[src/rtl/dino_pkg.sv]
// Shared constants and state encoding for the dino game controller.
package dino_pkg;

  typedef enum logic [1:0] {
    IDLE = 2'd0,
    RUN  = 2'd1,
    DEAD = 2'd2
  } state_t;

  localparam int unsigned FRAMES_PER_POINT = 6;
  localparam int unsigned DEAD_LOCKOUT     = 30;
  localparam int unsigned SPEED_MAX        = 7;

endpackage

[src/rtl/game_ctrl_bcd_cnt4.sv]
// Four-digit BCD up-counter that saturates at 9999; flags each step into a new hundred.
module bcd_cnt4 (
  input  logic        clk,
  input  logic        rst,
  input  logic        clr,
  input  logic        inc,
  output logic [15:0] value,
  output logic        carry_hundreds
);

  logic [3:0]  carry;
  logic [15:0] value_nxt;

  always_comb begin
    carry[0] = inc && (value != 16'h9999);
    carry[1] = carry[0] && (value[3:0]  == 4'd9);
    carry[2] = carry[1] && (value[7:4]  == 4'd9);
    carry[3] = carry[2] && (value[11:8] == 4'd9);
    value_nxt = value;
    for (int unsigned i = 0; i < 4; i++) begin
      if (carry[i])
        value_nxt[4*i +: 4] = (value[4*i +: 4] == 4'd9) ? 4'd0 : value[4*i +: 4] + 4'd1;
    end
    carry_hundreds = carry[2];
  end

  always_ff @(posedge clk or posedge rst) begin
    if (rst)
      value <= '0;
    else if (clr)
      value <= '0;
    else if (carry[0])
      value <= value_nxt;
  end

endmodule

[src/rtl/game_ctrl.sv]
// Game state machine: frame pacing, collision latch, BCD scoring, speed and best score.
module game_ctrl
  import dino_pkg::*;
#(
  parameter int unsigned FRAMES_PER_PT = dino_pkg::FRAMES_PER_POINT
) (
  input  logic        clk,
  input  logic        rst,
  input  logic        vsync,
  input  logic        valid,
  input  logic        black_cactus,
  input  logic        black_dino,
  input  logic        start,
  output logic [1:0]  state,
  output logic [15:0] score,
  output logic [15:0] hi_score,
  output logic [2:0]  speed,
  output logic        hit
);

  localparam logic [2:0] FCNT_LAST = 3'(FRAMES_PER_PT - 1);
  localparam logic [4:0] LOCK_MAX  = 5'(DEAD_LOCKOUT);
  localparam logic [2:0] SPD_MAX   = 3'(SPEED_MAX);

  state_t     state_q, state_d;
  logic       vs_prev, frame_tick, overlap, latch, crash;
  logic [2:0] fcnt;
  logic [4:0] lock;
  logic       clr_game, inc_frame, enter_dead, score_inc, hund_carry;

  assign frame_tick = vsync && !vs_prev;
  assign overlap    = valid && black_cactus && black_dino;
  // an overlap on the tick cycle itself still counts for the frame just ended
  assign crash      = latch || overlap;
  assign score_inc  = inc_frame && (fcnt == FCNT_LAST);
  assign state      = state_q;

  always_ff @(posedge clk or posedge rst) begin
    if (rst) state_q <= IDLE;
    else     state_q <= state_d;
  end

  always_comb begin
    state_d    = state_q;
    clr_game   = 1'b0;
    inc_frame  = 1'b0;
    enter_dead = 1'b0;
    case (state_q)
      IDLE: begin
        if (start) begin
          state_d  = RUN;
          clr_game = 1'b1;
        end
      end
      RUN: begin
        if (frame_tick) begin
          if (crash) begin
            state_d    = DEAD;
            enter_dead = 1'b1;
          end else begin
            inc_frame = 1'b1;
          end
        end
      end
      DEAD: begin
        if (start && lock == LOCK_MAX) begin
          state_d  = RUN;
          clr_game = 1'b1;
        end
      end
      default: state_d = IDLE;
    endcase
  end

  always_ff @(posedge clk or posedge rst) begin
    if (rst) begin
      vs_prev <= 1'b1;
      latch   <= 1'b0;
      hit     <= 1'b0;
    end else begin
      vs_prev <= vsync;
      if (frame_tick) begin
        hit   <= crash;
        latch <= 1'b0;
      end else if (overlap) begin
        latch <= 1'b1;
      end
    end
  end

  always_ff @(posedge clk or posedge rst) begin
    if (rst) begin
      fcnt     <= '0;
      lock     <= '0;
      speed    <= 3'd1;
      hi_score <= '0;
    end else begin
      if (clr_game)
        fcnt <= '0;
      else if (inc_frame)
        fcnt <= (fcnt == FCNT_LAST) ? 3'd0 : fcnt + 3'd1;

      if (enter_dead)
        lock <= '0;
      else if (state_q == DEAD && frame_tick && lock != LOCK_MAX)
        lock <= lock + 5'd1;

      if (clr_game)
        speed <= 3'd1;
      else if (hund_carry && speed != SPD_MAX)
        speed <= speed + 3'd1;

      // packed BCD orders the same as binary, so a plain compare suffices
      if (enter_dead && score > hi_score)
        hi_score <= score;
    end
  end

  bcd_cnt4 u_score (
    .clk            (clk),
    .rst            (rst),
    .clr            (clr_game),
    .inc            (score_inc),
    .value          (score),
    .carry_hundreds (hund_carry)
  );

endmodule

[config.mk]
export PLATFORM = asap7
export DESIGN_NAME = game_ctrl
export DESIGN_NICKNAME = d
export VERILOG_FILES = /design/src/rtl/dino_pkg.sv /design/src/rtl/game_ctrl_bcd_cnt4.sv /design/src/rtl/game_ctrl.sv
export SDC_FILE = /design/constraint.sdc
export NUM_CORES = 1
export LEC_CHECK = 0
export BUFFER_PORTS_ARGS = -buffer_cell BUFx2_ASAP7_75t_R
export CORE_ASPECT_RATIO = 0.75
export CORE_MARGIN = 2.5
export CORE_UTILIZATION = 40
export CORNER = TC
export DETAILED_ROUTE_END_ITERATION = 6
export SLEW_MARGIN = 20
export SYNTH_ARGS = -nofsm -noshare
export SYNTH_HDL_FRONTEND = slang
export SYNTH_SLANG_ARGS = --single-unit
[constraint.sdc]
# times in ps, capacitances in fF
create_clock -name clk -period 500 [get_ports clk]
set_input_delay 100 -clock clk [delete_from_list [all_inputs] [get_ports clk]]
set_output_delay 100 -clock clk [all_outputs]
set_load 1 [all_outputs]
==> flow_metrics.py, run 1 <==
metrics = {
    "status": {
        "outcome": "complete, no violations",
    },
    "clock_network": {
        "cts_buffer_depth": 2,
        "cts_setup_buffers": 0,
        "cts_resized": 0,
        "clkSinkCount": 48,
        "cts_max_level": 2,
        "clkLatencyLatePin_ps": 59,
        "cts_buffers": 5,
        "tritoncts": "done",
        "cts_hold_buf": 0,
        "ctsRootBufferMaster": "BUFx4",
        "cts.clk_slew.worst_paths_ps": 27,
    },
    "critical_path": {
        "crit_slowest_cell": "DFFASRHQNx1",
        "arrival_ps": 423,
        "crit_path_end_kind": "flop",
        "worst-endpoint-required_ps": 542,
        "max_stage_delay_ps": 90,
        "critPathMaxFanout": 17,
        "startpoint_type": "flop",
        "path_cells": "XNOR2x1, AND4x1, AND5x1, NAND2x1, OA211x2, NOR2x2, OA21x2",
        "critPathKind": "reg2reg",
    },
    "detailed_routing": {
        "wirelength_microns": 913,
        "ant_nets": 0,
        "drtPass1Iterations": 2,
        "wire_per_inst_microns": 2.01,
        "via_count": 3056,
        "wl_m3_microns": 381,
        "m4_length_microns": 83,
        "wl_m2_microns": 420,
        "first_iter_violations": 98,
        "maxUsedRoutingLayer": "M5",
        "drc": 0,
        "viasPerCell": 6.72,
    },
    "synth": {
        "synthAdderAreaFrac_pct": 0.307,
        "synth_top_area_share_pct": 42.5,
        "synth_seq_cells": 48,
        "synth_comb_area_leader": "simple AND/OR/NAND/NOR gates",
        "ys.flop_type": "DFFASRHQNx1",
        "ys_top_cells_by_area": "DFFASRHQNx1 43%, OA21x2 6.7%, XNOR2x2 5.6%, OR3x1 4.9%, INVx1 4.1%",
        "synth-compound-area-share_pct": 19.8,
        "yosys-top-cells-count": "48 x DFFASRHQNx1, 40 x INVx1, 28 x OA21x2",
        "async_flop_share_pct": 100,
        "yosys.area_share.simple_pct": 22.3,
        "yosysTopAreaCell": "DFFASRHQNx1",
        "synth_seq_area_share_pct": 42.5,
        "syn_avg_cell_area_sq_um": 0.142,
        "syn_area_sq_um": 42.8,
        "synthMostInstantiatedCell": "DFFASRHQNx1",
        "ys_types": 41,
        "synthCells": 302,
        "synth_xor_area_share_pct": 8.01,
        "yosys_warnings": 1,
    },
    "layout": {
        "final_nets": 398,
        "antenna_cells": 0,
        "syn_to_final_growth_pct": 16.7,
        "drive_gt1_share_pct": 36.6,
        "postLayoutCellArea_sq_um": 50.0,
    },
    "timing": {
        "setup_viol": 0,
        "period_share_pct": 76.3,
        "hold_viol": 0,
        "period_needed_ps": 382,
        "max_clock_freq_mhz": 2620,
        "tightest_slew_ps": 120,
        "fin_setup_tns_ps": 0,
        "worst_slack_ps": 118,
        "finClkSkew_ps": 4.33,
        "grt_setup_unrepaired": "no",
        "slew_violations": 0,
        "slew_headroom_pct": 62.6,
    },
    "floorplanning": {
        "rows": 32,
        "die_height_microns": 14.0,
        "die_x_microns": 16.9,
        "core-area_sq_um": 103,
        "die_area_sq_um": 236,
        "initial_core_util_pct": 41.7,
        "ios": 45,
    },
    "global_routing": {
        "grt_pass1_vias": 2764,
        "grtUsageTotal_pct": 4.76,
        "gr-total-overflow": 0,
        "grt_pass1_wl_microns": 1460,
        "grt_start_max_net_pins": 30,
    },
    "pwr": {
        "total_power_uw": 343,
        "worst_ir_drop_vdd_mv": 1.37,
        "p_leak_nw": 39.1,
        "power_density_mw_per_mm2": 6860,
    },
    "flow_run": {
        "cap_viol_max_count": 0,
    },
    "hold_path": {
        "hold_class": "in2reg",
    },
    "placed_design": {
        "hpwl_microns": 717,
        "preCtsSetupSlack_ps": 92.7,
        "portBuffers": 44,
        "placed_cell_area_sq_um": 49.2,
        "gp_congestion": 0.527,
    },
}
per-stage QoR:
stage / instances / utilization, % / hold slack (ps)
CTS: 455 / 48.7 / 42.2
global placement: 448 / 47.9 / 58.8
floorplan: 349 / - / 57.3
finish: 455 / 48.7 / 43.1
detailed placement: 448 / 47.9 / 59.8
global route: 455 / 48.7 / 39.2
where the power goes:
| group | switching (mW) | internal [mW] | leakage, nW |
|---|---|---|---|
| logic | 0.0587 | 0.0790 | 30.8 |
| clock network | 0.0358 | 0.0286 | 0.972 |
| registers | 0.0264 | 0.114 | 7.31 |
| total | 0.121 | 0.222 | 39.1 |
per-layer routing:
metal  vias to the layer above  track usage [%]
M3                         148             8.09
M5                           0             1.27
M7                           -                0
M1                        1156                -
M6                           0                0
M2                        1723             12.1
M4                          29             1.89
cell usage in the layout, fill, tap and decap left out, drive strengths merged, types with 3 or more instances in the layout:
master     count
BUF           52
AND4           6
OA21          28
INV           46
NAND2         12
DFFASRHQN     48
AND2          15
TIEHI         48
OR3           24
OA211          7
AOI21          5
AO21          15
OR2            7
NOR2          10
OR5            4
OR4           10
AND3          11
AOI22          7
XNOR2         19
OAI21          3
final timing paths:
path / startpoint / endpoint / slack, ps / cells past startpoint
worst max register to register: u_score.value[4] / hi_score[10] / 118 / 7
max in group asynchronous: rst / hi_score[6] / 348 / 3
min in group asynchronous: rst / latch / 56 / 2
worst min-delay path: vsync / vs_prev / 43 / 1
worst min register to register: lock[0] / lock[0] / 58 / 1
worst max-delay path: u_score.value[4] / hi_score[10] / 118 / 7
state kept, by name (all words and copies together), names as in the netlist:
signal / flops
state: 2
vs_prev: 1
hi_score: 16
u_score.value: 16
hit: 1
latch: 1
fcnt: 3
lock: 5
speed: 3
logic make-up (layout without fill, tap and decap cells):
group           count (synthesis)  count (layout)
simple gates                  101             101
compound gates                 74              74
buf+inv                        56              98
flops                          48              48
xor+xnor                       21              21
fa+ha+maj                       1               1
other cells                     1              48
critical path, delay by kind of cell, from the launching register on:
| family | cells | cell delay [ps] |
|---|---|---|
| compound gates | 2 | 100 |
| xor+xnor | 1 | 32 |
| flops | 1 | 90 |
| simple gates | 4 | 140 |
layout make-up:
class | count | area, sq um
clock buffers | 7 | 0.787
fillers | 576 | 52.7
inverters | 46 | 2.16
tie cells | 48 | 2.10
repair buffers | 45 | 3.30
well taps | 64 | 1.87
flip-flops and latches | 48 | 18.2
multi-input cells | 197 | 21.5
Note: power is estimated with default switching activity, not from simulation.
==> run 2, diff against run 1 <==
==> constraint.sdc (replaced) <==
# times in ps, capacitances in fF
create_clock -name clk -period 380 [get_ports clk]
set_input_delay 76 -clock clk [delete_from_list [all_inputs] [get_ports clk]]
set_output_delay 76 -clock clk [all_outputs]
set_load 1 [all_outputs]
==> run 2 against run 1 <==
Worst setup slack got worse by 96 ps. Fmax rose by 6.7%. Die area stayed put. Hold slack got worse by 23 ps. Via count is 2.3% higher. Sequential share of layout area is 0.91 points lower. Critical endpoint is now hi_score[9]. Highest routed layer unchanged.
==> flow_metrics.py, run 2 (synthesized netlist as in run 1, its figures left out) <==
metrics = {
    "hold_path": {
        "hold_depth": 1,
        "hold_class": "in2reg",
        "worstHoldStart": "vsync",
    },
    "clock_network": {
        "tritoncts": "done",
        "cts_max_level": 2,
        "clkSinkCount": 48,
        "cts_buffer_depth": 2,
        "cts_resized": 0,
        "cts.clk_slew.worst_paths_ps": 26,
        "cts_hold_buf": 0,
        "ctsRootBufferMaster": "BUFx4",
        "cts_buffers": 5,
        "clkLatencyLatePin_ps": 59,
        "cts_setup_buffers": 0,
    },
    "global_routing": {
        "grt_pass1_wl_microns": 1440,
        "grtUsageTotal_pct": 4.76,
        "gr-total-overflow": 0,
        "grt_pass1_vias": 2748,
        "grt_start_max_net_pins": 30,
    },
    "timing": {
        "period_needed_ps": 358,
        "slew_headroom_pct": 64.2,
        "period_share_pct": 94.2,
        "tightest_slew_ps": 114,
        "whs_ps": 19.9,
        "finClkSkew_ps": 4.23,
        "fin_setup_tns_ps": 0,
        "hold_viol": 0,
        "setup_viol": 0,
        "slew_violations": 0,
        "max_clock_freq_mhz": 2790,
        "grt_setup_unrepaired": "no",
        "worst_slack_ps": 22.2,
    },
    "status": {
        "outcome": "complete, no violations",
    },
    "floorplanning": {
        "ios": 45,
        "core-area_sq_um": 103,
        "die_area_sq_um": 236,
        "die_height_microns": 14.0,
        "initial_core_util_pct": 41.7,
        "rows": 32,
        "die_x_microns": 16.9,
    },
    "layout": {
        "drive_gt1_share_pct": 38.8,
        "fin_util_pct": 49.9,
        "final_nets": 412,
        "seq_area_sq_um": 18.2,
        "largest_registers": "hi_score x16, u_score.value x16, lock x5",
        "layout_common_cells": "48 x DFFASRHQNx1, 48 x TIEHIx1, 45 x BUFx2, 39 x INVx1, 28 x OA21x2",
        "fillers": 557,
        "antenna_cells": 0,
        "syn_to_final_growth_pct": 19.7,
        "multi_input_area_sq_um": 21.5,
    },
    "critical_path": {
        "critPathKind": "reg2reg",
        "ff2ff_path_depth": 7,
        "worst-endpoint-required_ps": 422,
        "crit_path_end_kind": "flop",
        "worstSetupStartpoint": "u_score.value[6]",
        "arrival_ps": 400,
        "critPathMaxFanout": 16,
        "startpoint_type": "flop",
        "rr_startpoint": "u_score.value[6]",
    },
    "detailed_routing": {
        "wire_per_inst_microns": 1.96,
        "ant_nets": 0,
        "first_iter_violations": 63,
        "drtPass1Iterations": 3,
        "drc": 0,
        "via_count": 3126,
        "wirelength_microns": 921,
        "viasPerCell": 6.67,
    },
    "placed_design": {
        "portBuffers": 44,
        "hpwl_microns": 728,
        "gp_congestion": 0.541,
        "preCtsSetupSlack_ps": 21.1,
    },
    "pwr": {
        "p_leak_nw": 42.1,
        "worst_ir_drop_vdd_mv": 1.76,
        "total_power_uw": 452,
        "power_density_mw_per_mm2": 8810,
    },
    "flow_run": {
        "cap_viol_max_count": 0,
    },
}
-- run 2: cell type report --
cell class / instances / area share [%]
Multi-Input combinational cell: 197 / 42.1
Clock buffer: 7 / 1.54
Sequential cell: 48 / 35.5
Tap cell: 64 / 3.64
Tie cell: 48 / 4.10
Timing Repair Buffer: 59 / 8.94
Inverter: 46 / 4.21
-- run 2: routing by layer --
layer	vias up	routed length [microns]	GRT usage, %
M5	0	32	1.47
M3	175	381	7.87
M1	1186	-	-
M7	-	0	0
M6	0	0	0
M2	1730	414	12.2
M4	35	93	1.90
-- run 2: final timing paths --
check,end,slack [ps]
max,hi_score[9],22
min,vs_prev,20
max reg2reg,hi_score[9],22
min reg2reg,lock[0],58
max in group asynchronous,u_score.value[8],251
min in group asynchronous,latch,33
-- run 2: metrics by stage --
stage	cell area, sq um	cells
floorplan	44.8	349
global placement	50.4	462
detailed placement	50.4	462
CTS	51.2	469
global route	51.2	469
finish	51.2	469
-- run 2: power by group --
part / switching (mW) / internal [mW]
combinational: 0.0782 / 0.105
clock: 0.0464 / 0.0376
sequential: 0.0336 / 0.150
total: 0.158 / 0.293
-- run 2: worst max-delay path, stage by stage (launching register included) --
cell and delay [ps]:
DFFASRHQNx1 81, XNOR2x2 38, AND4x1 35, AND5x1 41, NAND2x1 11, OA211x2 55
NOR2x2 44, OA21x2 34
==> run 3, diff against run 2 <==
--- a/config.mk
+++ b/config.mk
@@ -14,4 +14,6 @@
 export SLEW_MARGIN = 20
 export SYNTH_ARGS = -nofsm -noshare
 export SYNTH_HDL_FRONTEND = slang
+export SYNTH_HIERARCHICAL = 1
+export SYNTH_MINIMUM_KEEP_SIZE = 0
 export SYNTH_SLANG_ARGS = --single-unit
==> run 3 against run 2 <==
The run now ends with negative setup slack unresolved. Sequential power rose by 14%. Clock skew fell by 0.33 ps. Via count rose by 13%. Final cell count rose by 9.8%. First-iteration DRC count rose by 25%. Synthesized cell count rose by 6.3%. Area after synthesis rose by 4.3%. Count of clock-buffer cells in the layout fell by 1. Clock power rose by 5.2%. Critical path type unchanged.
==> flow_metrics.py, run 3 <==
metrics = {
    "status": {
        "outcome": "complete, but fails checks",
        "failed_checks": "negative setup slack",
    },
    "floorplanning": {
        "core-area_sq_um": 108,
        "initial_core_util_pct": 41.2,
        "die_height_microns": 14.1,
        "ios": 45,
        "die_x_microns": 17.2,
        "die_area_sq_um": 243,
        "rows": 33,
    },
    "clock_network": {
        "tritoncts": "done",
        "cts_buffer_depth": 2,
        "cts_hold_buf": 0,
        "cts_max_level": 2,
        "cts_buffers": 5,
        "cts.clk_slew.worst_paths_ps": 28,
        "ctsRootBufferMaster": "BUFx4",
        "clkSinkCount": 48,
        "clkLatencyLatePin_ps": 59,
    },
    "synth": {
        "synth_seq_area_share_pct": 40.8,
        "synthMostInstantiatedCell": "DFFASRHQNx1",
        "ys_types": 45,
        "ys.flop_type": "DFFASRHQNx1",
        "yosysTopAreaCell": "DFFASRHQNx1",
        "syn_avg_cell_area_sq_um": 0.139,
        "synth_seq_cells": 48,
        "async_flop_share_pct": 100,
        "ys_top_cells_by_area": "DFFASRHQNx1 41%, OA21x2 5.7%, AO21x1 5.3%, XOR2x2 4.7%, INVx1 4.4%",
        "syn_area_sq_um": 44.6,
        "yosys_warnings": 33,
        "synth_top_area_share_pct": 40.8,
        "yosys-top-cells-count": "48 x DFFASRHQNx1, 45 x INVx1, 27 x AO21x1",
        "synthCells": 321,
    },
    "pwr": {
        "switching_share_pct": 38.5,
        "p_leak_nw": 44.9,
        "pwr-share-seq_pct": 34.1,
        "clkPwrFrac_pct": 14.4,
        "netSwitchingPower_uw": 237,
        "intPower_uw": 378,
        "power_density_mw_per_mm2": 11100,
        "p_comb_share_pct": 51.5,
        "worst_ir_drop_vdd_mv": 2.85,
    },
    "global_routing": {
        "gr-total-overflow": 0,
        "grt_start_max_net_pins": 17,
        "grtUsageTotal_pct": 5.31,
        "grt_pass1_wl_microns": 1660,
        "grt_pass1_vias": 3140,
    },
    "critical_path": {
        "cp_top_family": "simple AND/OR/NAND/NOR gates",
        "startpoint_type": "flop",
        "worst-endpoint-required_ps": 423,
        "path_common_cell": "BUFx3",
        "crit_slowest_cell": "DFFASRHQNx1",
        "max_stage_delay_ps": 59,
        "critPathMaxFanout": 5,
        "arrival_ps": 424,
        "path_cells": "INVx1, OR2x2, OR4x1, NOR2x2, AND3x4, INVx3, OR5x1, BUFx3, AOI211x1, BUFx3, AO31x2, AND3x1",
        "crit_path_end_kind": "flop",
        "critPathKind": "reg2reg",
        "critPathBufInv": 4,
    },
    "timing": {
        "setup_viol": 1,
        "max_clock_freq_mhz": 2620,
        "tightest_slew_ps": 148,
        "grt_setup_unrepaired": "yes",
        "worst_slack_ps": -1.04,
        "period_share_pct": 100,
        "period_needed_ps": 381,
        "slew_violations": 0,
        "slew_headroom_pct": 53.6,
        "hold_viol": 0,
        "finClkSkew_ps": 3.90,
    },
    "detailed_routing": {
        "drc": 0,
        "viasPerCell": 6.83,
        "via_count": 3518,
        "drtPass1Iterations": 4,
        "wirelength_microns": 1060,
        "first_iter_violations": 79,
        "wire_per_inst_microns": 2.05,
        "ant_nets": 0,
    },
    "layout": {
        "fin_util_pct": 51.2,
        "drive_gt1_share_pct": 40.1,
        "antenna_cells": 0,
        "syn_to_final_growth_pct": 24.3,
        "layout_common_cells": "48 x DFFASRHQNx1, 48 x TIEHIx1, 45 x INVx1, 44 x BUFx2, 37 x BUFx3",
        "final_nets": 455,
        "final_cells": 515,
        "largest_registers": "hi_score x16, u_score/value x16, lock x5",
    },
    "placed_design": {
        "gp_congestion": 0.550,
        "dp.cells": 502,
        "portBuffers": 44,
        "hpwl_microns": 819,
    },
    "flow_run": {
        "cap_viol_max_count": 0,
    },
    "hold_path": {
        "hold_class": "in2reg",
    },
}
-- run 3: per-layer routing --
metal,global-route usage [%],wire length [microns],vias up
M1,-,-,1332
M2,13.2,457,1957
M3,9.31,452,201
M4,2.34,117,28
M5,1.09,28,0
M6,0,0,0
M7,0,0,-
-- run 3: power groups by stage --
stage | sequential (mW) | clock (mW) | combinational [mW]
global placement | 0.213 | 0 | 0.314
floorplan | 0.211 | 0 | 0.237
global route | 0.214 | 0.0944 | 0.334
finish | 0.210 | 0.0884 | 0.316
detailed placement | 0.214 | 0 | 0.317
CTS | 0.210 | 0.0903 | 0.318
-- run 3: cells by family (layout without fill, tap and decap cells) --
group | after synthesis | count (layout) | share of synthesized area, %
simple gates | 101 | 101 | 22.0
buf+inv | 59 | 141 | 6.99
other cells | 2 | 48 | 0.196
flops | 48 | 48 | 40.8
compound gates | 91 | 91 | 23.0
xor+xnor | 18 | 18 | 6.47
fa+ha+maj | 2 | 2 | 0.588
-- run 3: layout make-up --
cell class                      instances  area, sq um
Clock buffer                            6        0.714
Inverter                               51         2.38
Multi-Input combinational cell        212         23.4
Timing Repair Buffer                   82         6.59
Tie cell                               48         2.10
Fill cell                             595         52.8
Tap cell                               66         1.92
Clock inverter                          2        0.160
Sequential cell                        48         18.2
-- run 3: repair_timing --
item / in CTS / in global routing
pin swaps: 2 / 10
setup buffers: 1 / 4
gates resized for setup: 1 / 0
gates cloned: 0 / 0
endpoints found under the setup margin: 1 / 10
-- run 3: path summary, 6_finish.rpt --
kind / slack [ps] / endpoint / depth (start not counted) / startpoint
worst min register to register: 61 / speed[2] / 1 / speed[2]
worst max-delay path: -1 / u_score/value[10] / 12 / latch
worst max register to register: -1 / u_score/value[10] / 12 / latch
max in group asynchronous: 244 / fcnt[2] / 3 / rst
min in group asynchronous: 48 / u_score/value[7] / 2 / rst
worst min-delay path: 33 / vs_prev / 2 / vsync
-- run 3: per-stage QoR --
step	hold WS (ps)	setup WS (ps)	setup TNS [ps]	total power, mW	cell area (sq um)
2_1_floorplan	59.2	-48.2	-301	0.449	46.8
3_3_place_gp	63.0	-41.5	-313	0.528	54.1
3_5_place_dp	62.8	-45.5	-357	0.530	54.1
4_1_cts	30.6	-2.69	-5.00	0.618	55.1
5_1_grt	28.9	-14.2	-55.4	0.643	55.4
6_report	33.2	-1.04	-1.04	0.615	55.4
